===== src/rtl/huffman_stream_aligner.sv =====
`default_nettype none
// +----------------------------------------------------------------------------+
// | Module      : huffman_stream_aligner                                       |
// | Description : Bit-stream front end of the Huffman decoder. Keeps a         |
// |               left-aligned bit buffer fed from packed input words,         |
// |               presents the oldest C_W bits to the code-detect bank and     |
// |               emits the matched symbol over a valid/ready handshake.       |
// | Options     : HUFF_ALIGN_STATS_EN adds a saturating 16-bit symbol counter  |
// |               output (sym_cnt).                                            |
// | Revision    : 1.0 - initial release                                        |
// +----------------------------------------------------------------------------+
module huffman_stream_aligner #(
  parameter int D_W  = 4,
  parameter int C_W  = 4,
  parameter int IN_W = 16,
  parameter int L_W  = 3
) (
  input  logic            clk,
  input  logic            rst,
  input  logic            new_conf,
  input  logic [IN_W-1:0] in_data,
  input  logic            in_valid,
  input  logic            in_last,
  output logic            in_ready,
  output logic [C_W-1:0]  d2check,
  output logic            win_valid,
  input  logic            code_matched,
  input  logic [L_W-1:0]  code_len,
  input  logic [D_W-1:0]  data_encoded,
  output logic [D_W-1:0]  sym_out,
  output logic            sym_valid,
  output logic            sym_last,
  input  logic            sym_ready,
  output logic            err_nomatch
`ifdef HUFF_ALIGN_STATS_EN
  ,
  output logic [15:0]     sym_cnt
`endif
);

  localparam int c_buf_w  = 2 * IN_W;
  localparam int c_fill_w = $clog2(c_buf_w + 1);
  localparam logic [c_fill_w-1:0] c_in_w_f = c_fill_w'(IN_W);
  localparam logic [c_fill_w-1:0] c_room   = c_fill_w'(c_buf_w - IN_W);
  localparam logic [c_fill_w-1:0] c_cw_f   = c_fill_w'(C_W);
  localparam logic [L_W-1:0]      c_cw_len = L_W'(C_W);

  typedef enum logic [1:0] {
    S_IDLE  = 2'd0,
    S_RUN   = 2'd1,
    S_DRAIN = 2'd2,
    S_ERR   = 2'd3
  } state_t;

  state_t              r_state;
  logic [c_buf_w-1:0]  r_buf;
  logic [c_fill_w-1:0] r_fill;
  logic [D_W-1:0]      r_sym_out;
  logic                r_sym_valid;
  logic                r_sym_last;
  logic                r_err;

  logic                w_in_ready;
  logic                w_accept;
  logic                w_win_valid;
  logic [c_fill_w-1:0] w_len_f;
  logic                w_len_bad;
  logic                w_lookup_err;
  logic                w_fire;
  logic [c_fill_w-1:0] w_consume;
  logic [c_fill_w-1:0] w_fill_after;
  logic [c_buf_w-1:0]  w_buf_shift;
  logic [c_buf_w-1:0]  w_word_ext;

  // Handshake, window and decode-fire decisions, all from registered state.
  always_comb begin
    w_in_ready   = ((r_state == S_IDLE) || (r_state == S_RUN)) && (r_fill <= c_room);
    w_accept     = in_valid && w_in_ready;
    w_win_valid  = ((r_state == S_RUN) && (r_fill >= c_cw_f)) ||
                   ((r_state == S_DRAIN) && (r_fill != '0));
    w_len_f      = c_fill_w'(code_len);
    w_len_bad    = (code_len == '0) || (code_len > c_cw_len) || (w_len_f > r_fill);
    w_lookup_err = w_win_valid && (!code_matched || w_len_bad);
    w_fire       = w_win_valid && code_matched && !w_len_bad &&
                   (!r_sym_valid || sym_ready);
    w_consume    = w_fire ? w_len_f : '0;
    w_fill_after = r_fill - w_consume;
    // Bits shifted in from the right are zero, so everything below the fill
    // level stays zero and a new word can simply be OR-ed in.
    w_buf_shift  = r_buf << w_consume;
    w_word_ext   = {in_data, {(c_buf_w - IN_W){1'b0}}};
  end

  // Buffer, fill level, stream state and registered symbol output.
  always_ff @(posedge clk) begin
    if (rst || new_conf) begin
      r_state     <= S_IDLE;
      r_buf       <= '0;
      r_fill      <= '0;
      r_sym_out   <= '0;
      r_sym_valid <= 1'b0;
      r_sym_last  <= 1'b0;
      r_err       <= 1'b0;
    end else begin
      // New word lands directly behind the bits that survive this cycle's consume.
      if (w_accept) begin
        r_buf  <= w_buf_shift | (w_word_ext >> w_fill_after);
        r_fill <= w_fill_after + c_in_w_f;
      end else begin
        r_buf  <= w_buf_shift;
        r_fill <= w_fill_after;
      end

      if (w_lookup_err) begin
        r_state <= S_ERR;
        r_err   <= 1'b1;
      end else if (w_accept) begin
        r_state <= in_last ? S_DRAIN : S_RUN;
      end else if ((r_state == S_DRAIN) && w_fire && (w_fill_after == '0)) begin
        r_state <= S_IDLE;
      end

      if (w_fire) begin
        r_sym_out   <= data_encoded;
        r_sym_valid <= 1'b1;
        r_sym_last  <= (r_state == S_DRAIN) && (w_fill_after == '0);
      end else if (r_sym_valid && sym_ready) begin
        r_sym_valid <= 1'b0;
        r_sym_last  <= 1'b0;
      end
    end
  end

`ifdef HUFF_ALIGN_STATS_EN
  logic [15:0] r_sym_cnt;

  // Saturating count of downstream symbol handshakes.
  always_ff @(posedge clk) begin
    if (rst || new_conf) begin
      r_sym_cnt <= '0;
    end else if (r_sym_valid && sym_ready && (r_sym_cnt != 16'hFFFF)) begin
      r_sym_cnt <= r_sym_cnt + 16'd1;
    end
  end

  assign sym_cnt = r_sym_cnt;
`endif

  assign in_ready    = w_in_ready;
  assign win_valid   = w_win_valid;
  assign d2check     = r_buf[c_buf_w-1 -: C_W];
  assign sym_out     = r_sym_out;
  assign sym_valid   = r_sym_valid;
  assign sym_last    = r_sym_last;
  assign err_nomatch = r_err;

endmodule
`default_nettype wire


===== config.mk =====
export PLATFORM = asap7
export DESIGN_NAME = huffman_stream_aligner
export DESIGN_NICKNAME = d
export VERILOG_FILES = /design/src/rtl/huffman_stream_aligner.sv
export SDC_FILE = /design/constraint.sdc
export NUM_CORES = 1
export LEC_CHECK = 0
export BUFFER_PORTS_ARGS = -buffer_cell BUFx3_ASAP7_75t_R
export CAP_MARGIN = 20
export CORE_MARGIN = 0.5
export CORE_UTILIZATION = 60
export CORNER = WC
export DETAILED_ROUTE_END_ITERATION = 12
export PLACE_DENSITY = 0.8
export SLEW_MARGIN = 20
export SYNTH_ARGS = -nofsm -noshare
export SYNTH_HDL_FRONTEND = slang
export SYNTH_SLANG_ARGS = --single-unit

===== constraint.sdc =====
# times in ps, capacitances in fF
create_clock -name clk -period 1330 [get_ports clk]
set_input_delay 66.5 -clock clk [delete_from_list [all_inputs] [get_ports clk]]
set_output_delay 66.5 -clock clk [all_outputs]
set_load 1 [all_outputs]

==> flow_metrics.py, run 1 <==
metrics = {
    "clock_tree": {
        "cts-resized-gates": 0,
        "numCtsBuffers": 5,
        "clockBufferDepth": 2,
        "cts_num_sinks": 47,
        "post_cts.repair.setup_buffers": 0,
        "clock_latency_ps": 87,
        "cts_tree": "done",
        "path_clk_slew_ps": 43,
        "hold_buffers": 0,
        "cts_max_level": 2,
        "root_buffer": "BUFx4",
    },
    "timing": {
        "clock_skew_ps": 6.736,
        "finalSetupTns_ps": 0,
        "finalHoldViolCount": 0,
        "max_freq_ghz": 0.9667,
        "worst_slew_pin_slew_ps": 245.8,
        "rsz0062_at_grt": "false",
        "slew_violations": 0,
        "fin_ws_ps": 295.5,
        "fin_crit_ps": 1034,
        "slew_headroom_pct": 23.18,
        "fin_crit_sh_pct": 77.78,
        "final-setup-viol-count": 0,
    },
    "setup_path": {
        "cpMostUsedCell": "AO21x1",
        "crit_path_top_delay_cell": "FAx1",
        "path_cells": "AO22x1, AO31x2, AO21x1, OR3x1, INVx2, FAx1, BUFx2, AND2x2, OA211x2, OA21x2, AO21x1, AO32x1, AO222x2",
        "crit_type": "register to register",
        "arrival_ps": 1117,
        "cp-end-kind": "register",
        "critPathRequiredTime_ps": 1412,
        "crit_path_max_incr_delay_ps": 145,
        "startpoint_type": "register",
        "reg2reg_depth": 13,
        "cp_max_fo": 32,
    },
    "die": {
        "coreArea_um2": 113.2,
        "start_util_pct": 61.95,
        "die_w_um": 11.81,
        "io_pins": 43,
        "die_h_um": 11.81,
        "rows": 39,
        "dieArea_um2": 139.4,
    },
    "routing": {
        "drc": 0,
        "wl_per_cell_um": 2.232,
        "wirelength_mm": 1.556,
        "via_count": 5876,
        "firstDrtPassIters": 4,
        "ant_nets": 0,
        "drt_iter0_drc": 212,
        "vias_per_cell": 8.430,
    },
    "final_layout": {
        "drive_above_1_share_pct": 35.86,
        "diodes": 0,
        "area_growth_pct": 4.783,
        "layout_commonest_cell": "AO21x1",
        "nNetsFinal": 649,
        "final_cell_mix": "56 x AO21x1, 53 x AND3x1, 51 x NAND2x1",
    },
    "place": {
        "pre_cts_ws_ps": 320.9,
        "dp_hpwl_mm": 1.161,
        "routabilityCongestion": 0.6018,
        "numPortBuffers": 42,
    },
    "synthesis": {
        "synthCells": 623,
        "async_flop_share_pct": 0,
        "avgSynthCellArea_um2": 0.1125,
        "synthesis.area_um2": 70.10,
        "ys_seq_elements": 47,
        "syn_nets": 654,
        "synth.distinct_cells": 35,
        "yosysSeqAreaShare_pct": 19.55,
        "yosysWarningCount": 1,
        "synth_ff_type": "DFFHQNx1",
    },
    "worst_hold_path": {
        "hold_depth": 4,
        "hp-class": "input port to register",
    },
    "global_routing": {
        "track_usage_pct": 13.76,
        "grt_pass1_vias": 5167,
        "grt_remaining_overflow": 0,
        "grt_pass1_wl_mm": 2.478,
        "grt_start_max_net_pins": 45,
    },
    "power": {
        "intPower_w": 0.00006053,
        "switchingPower_w": 0.00001973,
        "cellPowerDensity_mw_per_mm2": 1107,
        "seq_power_share_pct": 42.3,
        "swShare_pct": 24.27,
        "clock_power_share_pct": 38.3,
        "ir_drop_v": 0.0005656,
        "leakagePower_nw": 1045,
        "pwr-share-comb_pct": 19.4,
    },
    "flow_run": {
        "drv_cap": 0,
    },
    "run_status": {
        "outcome": "finished clean",
    },
}
[stage by stage]
stage	cell area [um^2]	power [W]	hold WS, ps	cells	util [%]
floorplan	70.10	0.00004786	76.21	623	-
detailed placement	71.86	0.00005141	79.52	689	63.51
global route	73.45	0.00008276	11.42	697	64.91
global placement	71.86	0.00005123	79.06	689	63.51
finish	73.45	0.00008130	11.67	697	64.91
CTS	73.45	0.00008113	12.13	697	64.91
[power by group through the flow]
stage	Sequential, W	Clock (W)	Combinational (W)
2_1_floorplan	0.0000356	0	0.0000122
3_3_place_gp	0.0000358	0	0.0000154
3_5_place_dp	0.0000358	0	0.0000156
4_1_cts	0.0000344	0.0000311	0.0000156
5_1_grt	0.0000344	0.0000320	0.0000164
6_report	0.0000344	0.0000311	0.0000158
[synthesized netlist by cell type (all sizes together), types with 2 or more instances]
cell | instances | area [um^2]
AOI22 | 12 | 1.750
AOI21 | 28 | 3.266
AOI211 | 4 | 0.6998
OR3 | 21 | 1.837
AO211 | 4 | 0.9331
AO222 | 5 | 0.8748
AND2 | 48 | 4.199
AND4 | 17 | 1.735
NOR2 | 18 | 1.575
AO32 | 13 | 1.516
OA21 | 46 | 4.695
NAND2 | 51 | 4.461
DFFHQN | 47 | 13.71
OAI21 | 10 | 1.166
NOR3 | 5 | 0.8019
AO22 | 15 | 1.968
AO221 | 9 | 1.312
BUF | 63 | 4.870
OA211 | 32 | 3.732
INV | 34 | 1.487
AND3 | 53 | 4.636
XNOR2 | 3 | 0.4811
OR2 | 17 | 1.487
AO21 | 56 | 4.899
OR4 | 2 | 0.2041
OA31 | 2 | 0.4374
OA222 | 2 | 0.3499
[cell type report]
cell class / count / area, um^2
inverter: 34 / 1.516
fill: 615 / 39.70
sequential: 47 / 13.71
clock buffer: 8 / 1.589
multi-input combinational: 479 / 50.04
timing repair buffer: 51 / 4.330
tap: 78 / 2.274
[registers in the layout, indices dropped and copies added (netlist names)]
register     flops
r_fill           6
r_buf           32
sym_out          4
err_nomatch      1
sym_valid        1
sym_last         1
r_state          2
[final timing paths]
kind,from,end,slack [ps]
worst max-delay path,r_fill[1]$_SDFF_PP0_,r_buf[10]$_SDFF_PP0_,296
worst min-delay path,in_last,r_state[0]$_SDFFE_PP0P_,12
worst max register to register,r_fill[1]$_SDFF_PP0_,r_buf[10]$_SDFF_PP0_,296
worst min register to register,err_nomatch$_SDFFE_PP0P_,err_nomatch$_SDFFE_PP0P_,79
[cells by family (layout without fill, tap and decap cells)]
logic type,after synthesis,after routing,synth area share (%)
flip-flops,47,47,19.55
XOR/XNOR,4,4,0.9151
AO/OA/AOI/OAI,240,240,39.91
AND/OR/NAND/NOR,234,234,30.26
adder cells (fa/ha/maj),1,1,0.2912
buffers and inverters,97,93,9.068
[per-layer routing]
metal  global-route usage (%)  share of wire, %  vias to the layer above  wire length (um)
M5                      3.095               2.4                        0                38
M7                          0                 0                        -                 0
M1                          -                 -                     2256                 -
M3                      29.11                52                      460               805
M6                          0                 0                        0                 0
M4                      1.893                12                       57               182
M2                      32.54                34                     3103               530
[worst max-delay path, delay by kind of cell (launching register included)]
kind | cells | cell delay (ps)
adders and majority gates | 1 | 145
and+or+nand+nor | 2 | 133
AOI/OAI and AO/OA | 8 | 424
buffers and inverters | 2 | 208
DFF | 1 | 109
No activity file was read; power rests on OpenSTA's default activity.
==> run 2, diff against run 1 <==
- CORE_UTILIZATION: 60 -> 55
- PLACE_DENSITY: 0.8 -> 0.77
- clock period: 1330 -> 860 ps (I/O delays scaled with it)
==> flow_metrics.py, run 2 (synthesis gave the netlist of run 1 again) <==
metrics = {
    "run_status": {
        "outcome": "finished clean",
    },
    "power": {
        "swShare_pct": 28.38,
        "seq_power_share_pct": 50.8,
        "cellPowerDensity_mw_per_mm2": 1410,
        "leakagePower_nw": 1054,
        "intPower_w": 0.00007374,
        "switchingPower_w": 0.00002964,
        "pwr-share-comb_pct": 23.6,
        "ir_drop_v": 0.001281,
        "clock_power_share_pct": 25.6,
    },
    "global_routing": {
        "grt_remaining_overflow": 0,
        "grt_busiest_layer": "M2",
        "grt_use_m2_pct": 30.89,
        "grt_start_max_net_pins": 44,
        "grt_pass1_vias": 5298,
        "track_usage_pct": 12.68,
        "grt_use_m3_pct": 25.83,
        "use_m4_pct": 1.704,
        "grt_pass1_wl_mm": 2.526,
    },
    "setup_path": {
        "startpoint_type": "register",
        "cp-end-kind": "register",
        "crit_type": "register to register",
        "cp_max_fo": 32,
        "critPathRequiredTime_ps": 943,
        "arrival_ps": 897,
    },
    "timing": {
        "fin_crit_sh_pct": 94.62,
        "max_freq_ghz": 1.229,
        "final-setup-viol-count": 0,
        "finalSetupTns_ps": 0,
        "fin_crit_ps": 813.7,
        "worst_slew_pin_slew_ps": 241.6,
        "clock_skew_ps": 6.495,
        "slew_headroom_pct": 24.49,
        "slew_violations": 0,
        "rsz0062_at_grt": "false",
        "finalHoldViolCount": 0,
    },
    "place": {
        "dp_hpwl_mm": 1.198,
        "dp.cells": 702,
        "placed_area_um2": 72.89,
        "numPortBuffers": 42,
        "routabilityCongestion": 0.6219,
    },
    "clock_tree": {
        "cts_max_level": 2,
        "path_clk_slew_ps": 43,
        "numCtsBuffers": 5,
        "cts_tree": "done",
        "cts_num_sinks": 47,
        "root_buffer": "BUFx4",
        "clockBufferDepth": 2,
        "clock_latency_ps": 84,
    },
    "die": {
        "io_pins": 43,
        "coreArea_um2": 124.3,
        "start_util_pct": 56.38,
        "die_w_um": 12.29,
        "rows": 41,
        "die_h_um": 12.29,
        "dieArea_um2": 151.0,
    },
    "routing": {
        "wl_m2_um": 569,
        "wl_per_cell_um": 2.193,
        "wirelength_mm": 1.570,
        "drc": 0,
        "firstDrtPassIters": 4,
        "via_count": 6008,
        "ant_nets": 0,
        "vias_per_cell": 8.391,
        "m3_wirelength_um": 777,
        "drt_iter0_drc": 253,
        "wl_m4_um": 172,
    },
    "final_layout": {
        "num-fill-cells": 667,
        "drive_above_1_share_pct": 37.85,
        "largest_register_ffs": 32,
        "final_core_util_pct": 59.58,
        "final_cell_mix": "56 x AO21x1, 53 x AND3x1, 49 x NAND2x1",
        "layout_commonest_cell": "AO21x1",
        "stdcell_area_um2": 74.08,
        "top_register": "r_buf",
        "stdcell_count": 716,
        "area_growth_pct": 5.678,
        "diodes": 0,
        "nNetsFinal": 664,
    },
    "flow_run": {
        "drv_cap": 0,
    },
    "worst_hold_path": {
        "hp-class": "input port to register",
    },
}
## run 2: cell count changes in the layout (fill, tap and decap cells not counted), moves of 2 or more
cell,before,now
BUFx2,9,20
BUFx24,2,0
BUFx3,42,47
INVx3,0,3
NAND2x1,51,49
NAND2x2,0,2
## run 2: through the flow
step                hold slack, ps  total power [W]  setup WS, ps
finish                       6.425        0.0001044         46.26
global route                 4.206        0.0001068         29.34
global placement             78.02       0.00007903         44.17
floorplan                    62.20       0.00007373        -43.26
detailed placement           81.95       0.00007930         29.15
CTS                        0.02025        0.0001041         25.79
## run 2: timing repair
action	in CTS	in global routing
hold endpoints to repair	3	2
setup buffers	0	1
gates resized for setup	0	1
setup endpoints to repair	0	6
hold buffers	3	2
## run 2: routing by layer
layer | vias to the layer above | share of wire, %
M5 | 0 | 3.2
M6 | 0 | 0
M7 | - | 0
M4 | 56 | 11
M1 | 2286 | -
M3 | 459 | 49
M2 | 3207 | 36
## run 2: power groups by stage
stage / clock [W] / combinational (W) / sequential (W)
global placement: 0 / 0.0000239 / 0.0000552
floorplan: 0 / 0.0000187 / 0.0000550
CTS: 0.0000267 / 0.0000243 / 0.0000530
finish: 0.0000268 / 0.0000246 / 0.0000530
global route: 0.0000281 / 0.0000256 / 0.0000531
detailed placement: 0 / 0.0000241 / 0.0000552
## run 2: cell type report
type                       instances  area (um^2)  share of cell area (%)
timing repair buffer              66        5.497                   7.420
sequential                        47        13.71                   18.50
tap                               82        2.391                   3.228
clock buffer                       6       0.5832                  0.7872
clock inverter                     2       0.1458                  0.1968
inverter                          34        1.531                   2.067
multi-input combinational        479        50.23                   67.80
## run 2: worst max-delay path, stage by stage (launching register included)
cell and delay, ps:
DFFHQNx1 108, AND4x1 70, AO211x2 52, AO21x1 45, OR3x1 41, INVx2 18, FAx1 63, BUFx3 41
BUFx3 66, AND2x2 55, OA211x2 52, OA21x2 38, AO21x1 43, AO32x1 50, AO222x2 62
## run 2: worst paths after layout
check / start / end / slack [ps] / depth (start not counted)
setup reg to reg: r_fill[0]$_SDFF_PP0_ / r_buf[10]$_SDFF_PP0_ / 46 / 14
hold / removal: sym_ready / sym_valid$_SDFFE_PP0P_ / 6 / 3
setup / recovery: r_fill[0]$_SDFF_PP0_ / r_buf[10]$_SDFF_PP0_ / 46 / 14
hold reg to reg: err_nomatch$_SDFFE_PP0P_ / err_nomatch$_SDFFE_PP0P_ / 81 / 1
==> run 3, diff against run 2 <==
- CORE_MARGIN: 0.5 -> default
==> flow_metrics.py, run 3 (synthesis gave the netlist of run 1 again) <==
metrics = {
    "final_layout": {
        "num-fill-cells": 685,
        "diodes": 0,
        "drive_above_1_share_pct": 37.95,
        "largest_register_ffs": 32,
        "top_register": "r_buf",
        "nNetsFinal": 665,
        "area_growth_pct": 6.093,
        "layout_commonest_cell": "AO21x1",
        "final_cell_mix": "56 x AO21x1, 53 x AND3x1, 49 x NAND2x1",
        "final_core_util_pct": 59.81,
    },
    "setup_path": {
        "cp_max_fo": 28,
        "arrival_ps": 897,
        "critPathRequiredTime_ps": 941,
        "crit_type": "register to register",
        "startpoint_type": "register",
        "path_cells": "AND4x1, OR3x1, AO21x1, OR3x1, INVx2, FAx1, BUFx5, AND2x2, OA211x2, OA21x2, AO21x1, AO32x1, AO222x2",
        "crit_path_top_delay_cell": "DFFHQNx1",
        "crit_path_max_incr_delay_ps": 108,
        "cp-end-kind": "register",
    },
    "flow_run": {
        "drv_cap": 0,
    },
    "global_routing": {
        "track_usage_pct": 10.77,
        "grt_pass1_wl_mm": 2.534,
        "grt_pass1_vias": 5247,
        "grt_start_max_net_pins": 44,
        "grt_remaining_overflow": 0,
    },
    "timing": {
        "worst_slew_pin_slew_ps": 240.9,
        "finalHoldViolCount": 0,
        "max_freq_ghz": 1.226,
        "fin_crit_ps": 816.0,
        "slew_violations": 0,
        "fin_hold_ws_ps": 9.501,
        "rsz0062_at_grt": "false",
        "slew_headroom_pct": 24.73,
        "clock_skew_ps": 5.692,
        "fin_crit_sh_pct": 94.88,
        "final-setup-viol-count": 0,
    },
    "routing": {
        "vias_per_cell": 8.305,
        "wl_m2_um": 560,
        "firstDrtPassIters": 4,
        "drc": 0,
        "m3_wirelength_um": 805,
        "ant_nets": 0,
        "wl_m4_um": 196,
        "wl_per_cell_um": 2.251,
        "wirelength_mm": 1.614,
        "via_count": 5955,
        "drt_iter0_drc": 207,
    },
    "place": {
        "routabilityCongestion": 0.6256,
        "dp_hpwl_mm": 1.228,
        "numPortBuffers": 42,
    },
    "die": {
        "die_h_um": 13.29,
        "rows": 41,
        "start_util_pct": 56.38,
        "dieArea_um2": 176.6,
        "die_w_um": 13.29,
        "io_pins": 43,
        "coreArea_um2": 124.3,
    },
    "clock_tree": {
        "clock_latency_ps": 86,
        "cts_max_level": 2,
        "root_buffer": "BUFx4",
        "cts-resized-gates": 0,
        "path_clk_slew_ps": 40,
        "numCtsBuffers": 5,
        "cts_tree": "done",
        "cts_num_sinks": 47,
        "clockBufferDepth": 2,
    },
    "power": {
        "cellPowerDensity_mw_per_mm2": 1409,
        "leakagePower_nw": 1064,
        "power_w": 0.0001048,
        "ir_drop_v": 0.0008930,
    },
    "worst_hold_path": {
        "hp-class": "input port to register",
    },
    "run_status": {
        "outcome": "finished clean",
    },
}
==> run 3: repair_timing <==
item / CTS / global route
hold endpoints to repair: 5 / 0
hold buffers: 5 / 0
setup buffers: 0 / 0
==> run 3: power breakdown <==
group / switching, W / leakage (nW) / total [W] / internal (W)
Combinational: 0.0000122 / 932 / 0.0000248 / 0.0000117
Clock: 0.0000171 / 11.3 / 0.0000270 / 0.00000992
Sequential: 0.000000764 / 120 / 0.0000530 / 0.0000521
==> run 3: final cells by class <==
| cell class | count | area (um^2) | share of cell area, % |
|---|---|---|---|
| sequential | 47 | 13.71 | 18.43 |
| clock buffer | 6 | 0.5832 | 0.7842 |
| multi-input combinational | 479 | 50.23 | 67.54 |
| tap | 82 | 2.391 | 3.215 |
| inverter | 34 | 1.516 | 2.039 |
| timing repair buffer | 67 | 5.803 | 7.802 |
| clock inverter | 2 | 0.1458 | 0.1960 |
==> run 3: final timing paths <==
check                           startpoint                       end  slack, ps  depth (start not counted)
setup reg to reg      r_fill[3]$_SDFF_PP0_      r_buf[10]$_SDFF_PP0_         44                         13
setup / recovery      r_fill[3]$_SDFF_PP0_      r_buf[10]$_SDFF_PP0_         44                         13
hold / removal                   sym_ready    sym_valid$_SDFFE_PP0P_         10                          3
hold reg to reg   err_nomatch$_SDFFE_PP0P_  err_nomatch$_SDFFE_PP0P_         80                          1
==> run 3: critical path, delay by kind of cell (launching register included) <==
family | cells | cell delay, ps
compound gates | 6 | 291
simple gates | 4 | 204
flops | 1 | 108
buf+inv | 2 | 106
fa+ha+maj | 1 | 99
==> run 3: per-stage QoR <==
step / instances / setup slack [ps] / area (um^2) / TNS (ps)
after floorplan: 623 / -43.26 / 70.98 / -558.9
after global placement: 702 / 66.09 / 73.05 / 0
after detailed placement: 704 / 57.66 / 73.28 / 0
after CTS: 717 / 48.94 / 74.37 / 0
after global routing: 717 / 19.87 / 74.37 / 0
final: 717 / 44.04 / 74.37 / 0
==> run 3: routing by layer <==
layer  up-vias  part of all wire (%)  track usage (%)
M1        2288                     -                -
M2        3139                    35            25.53
M5           0                   3.2            2.945
M4          57                    12            1.924
M3         471                    50            21.96
M7           -                     0                0
M6           0                     0                0
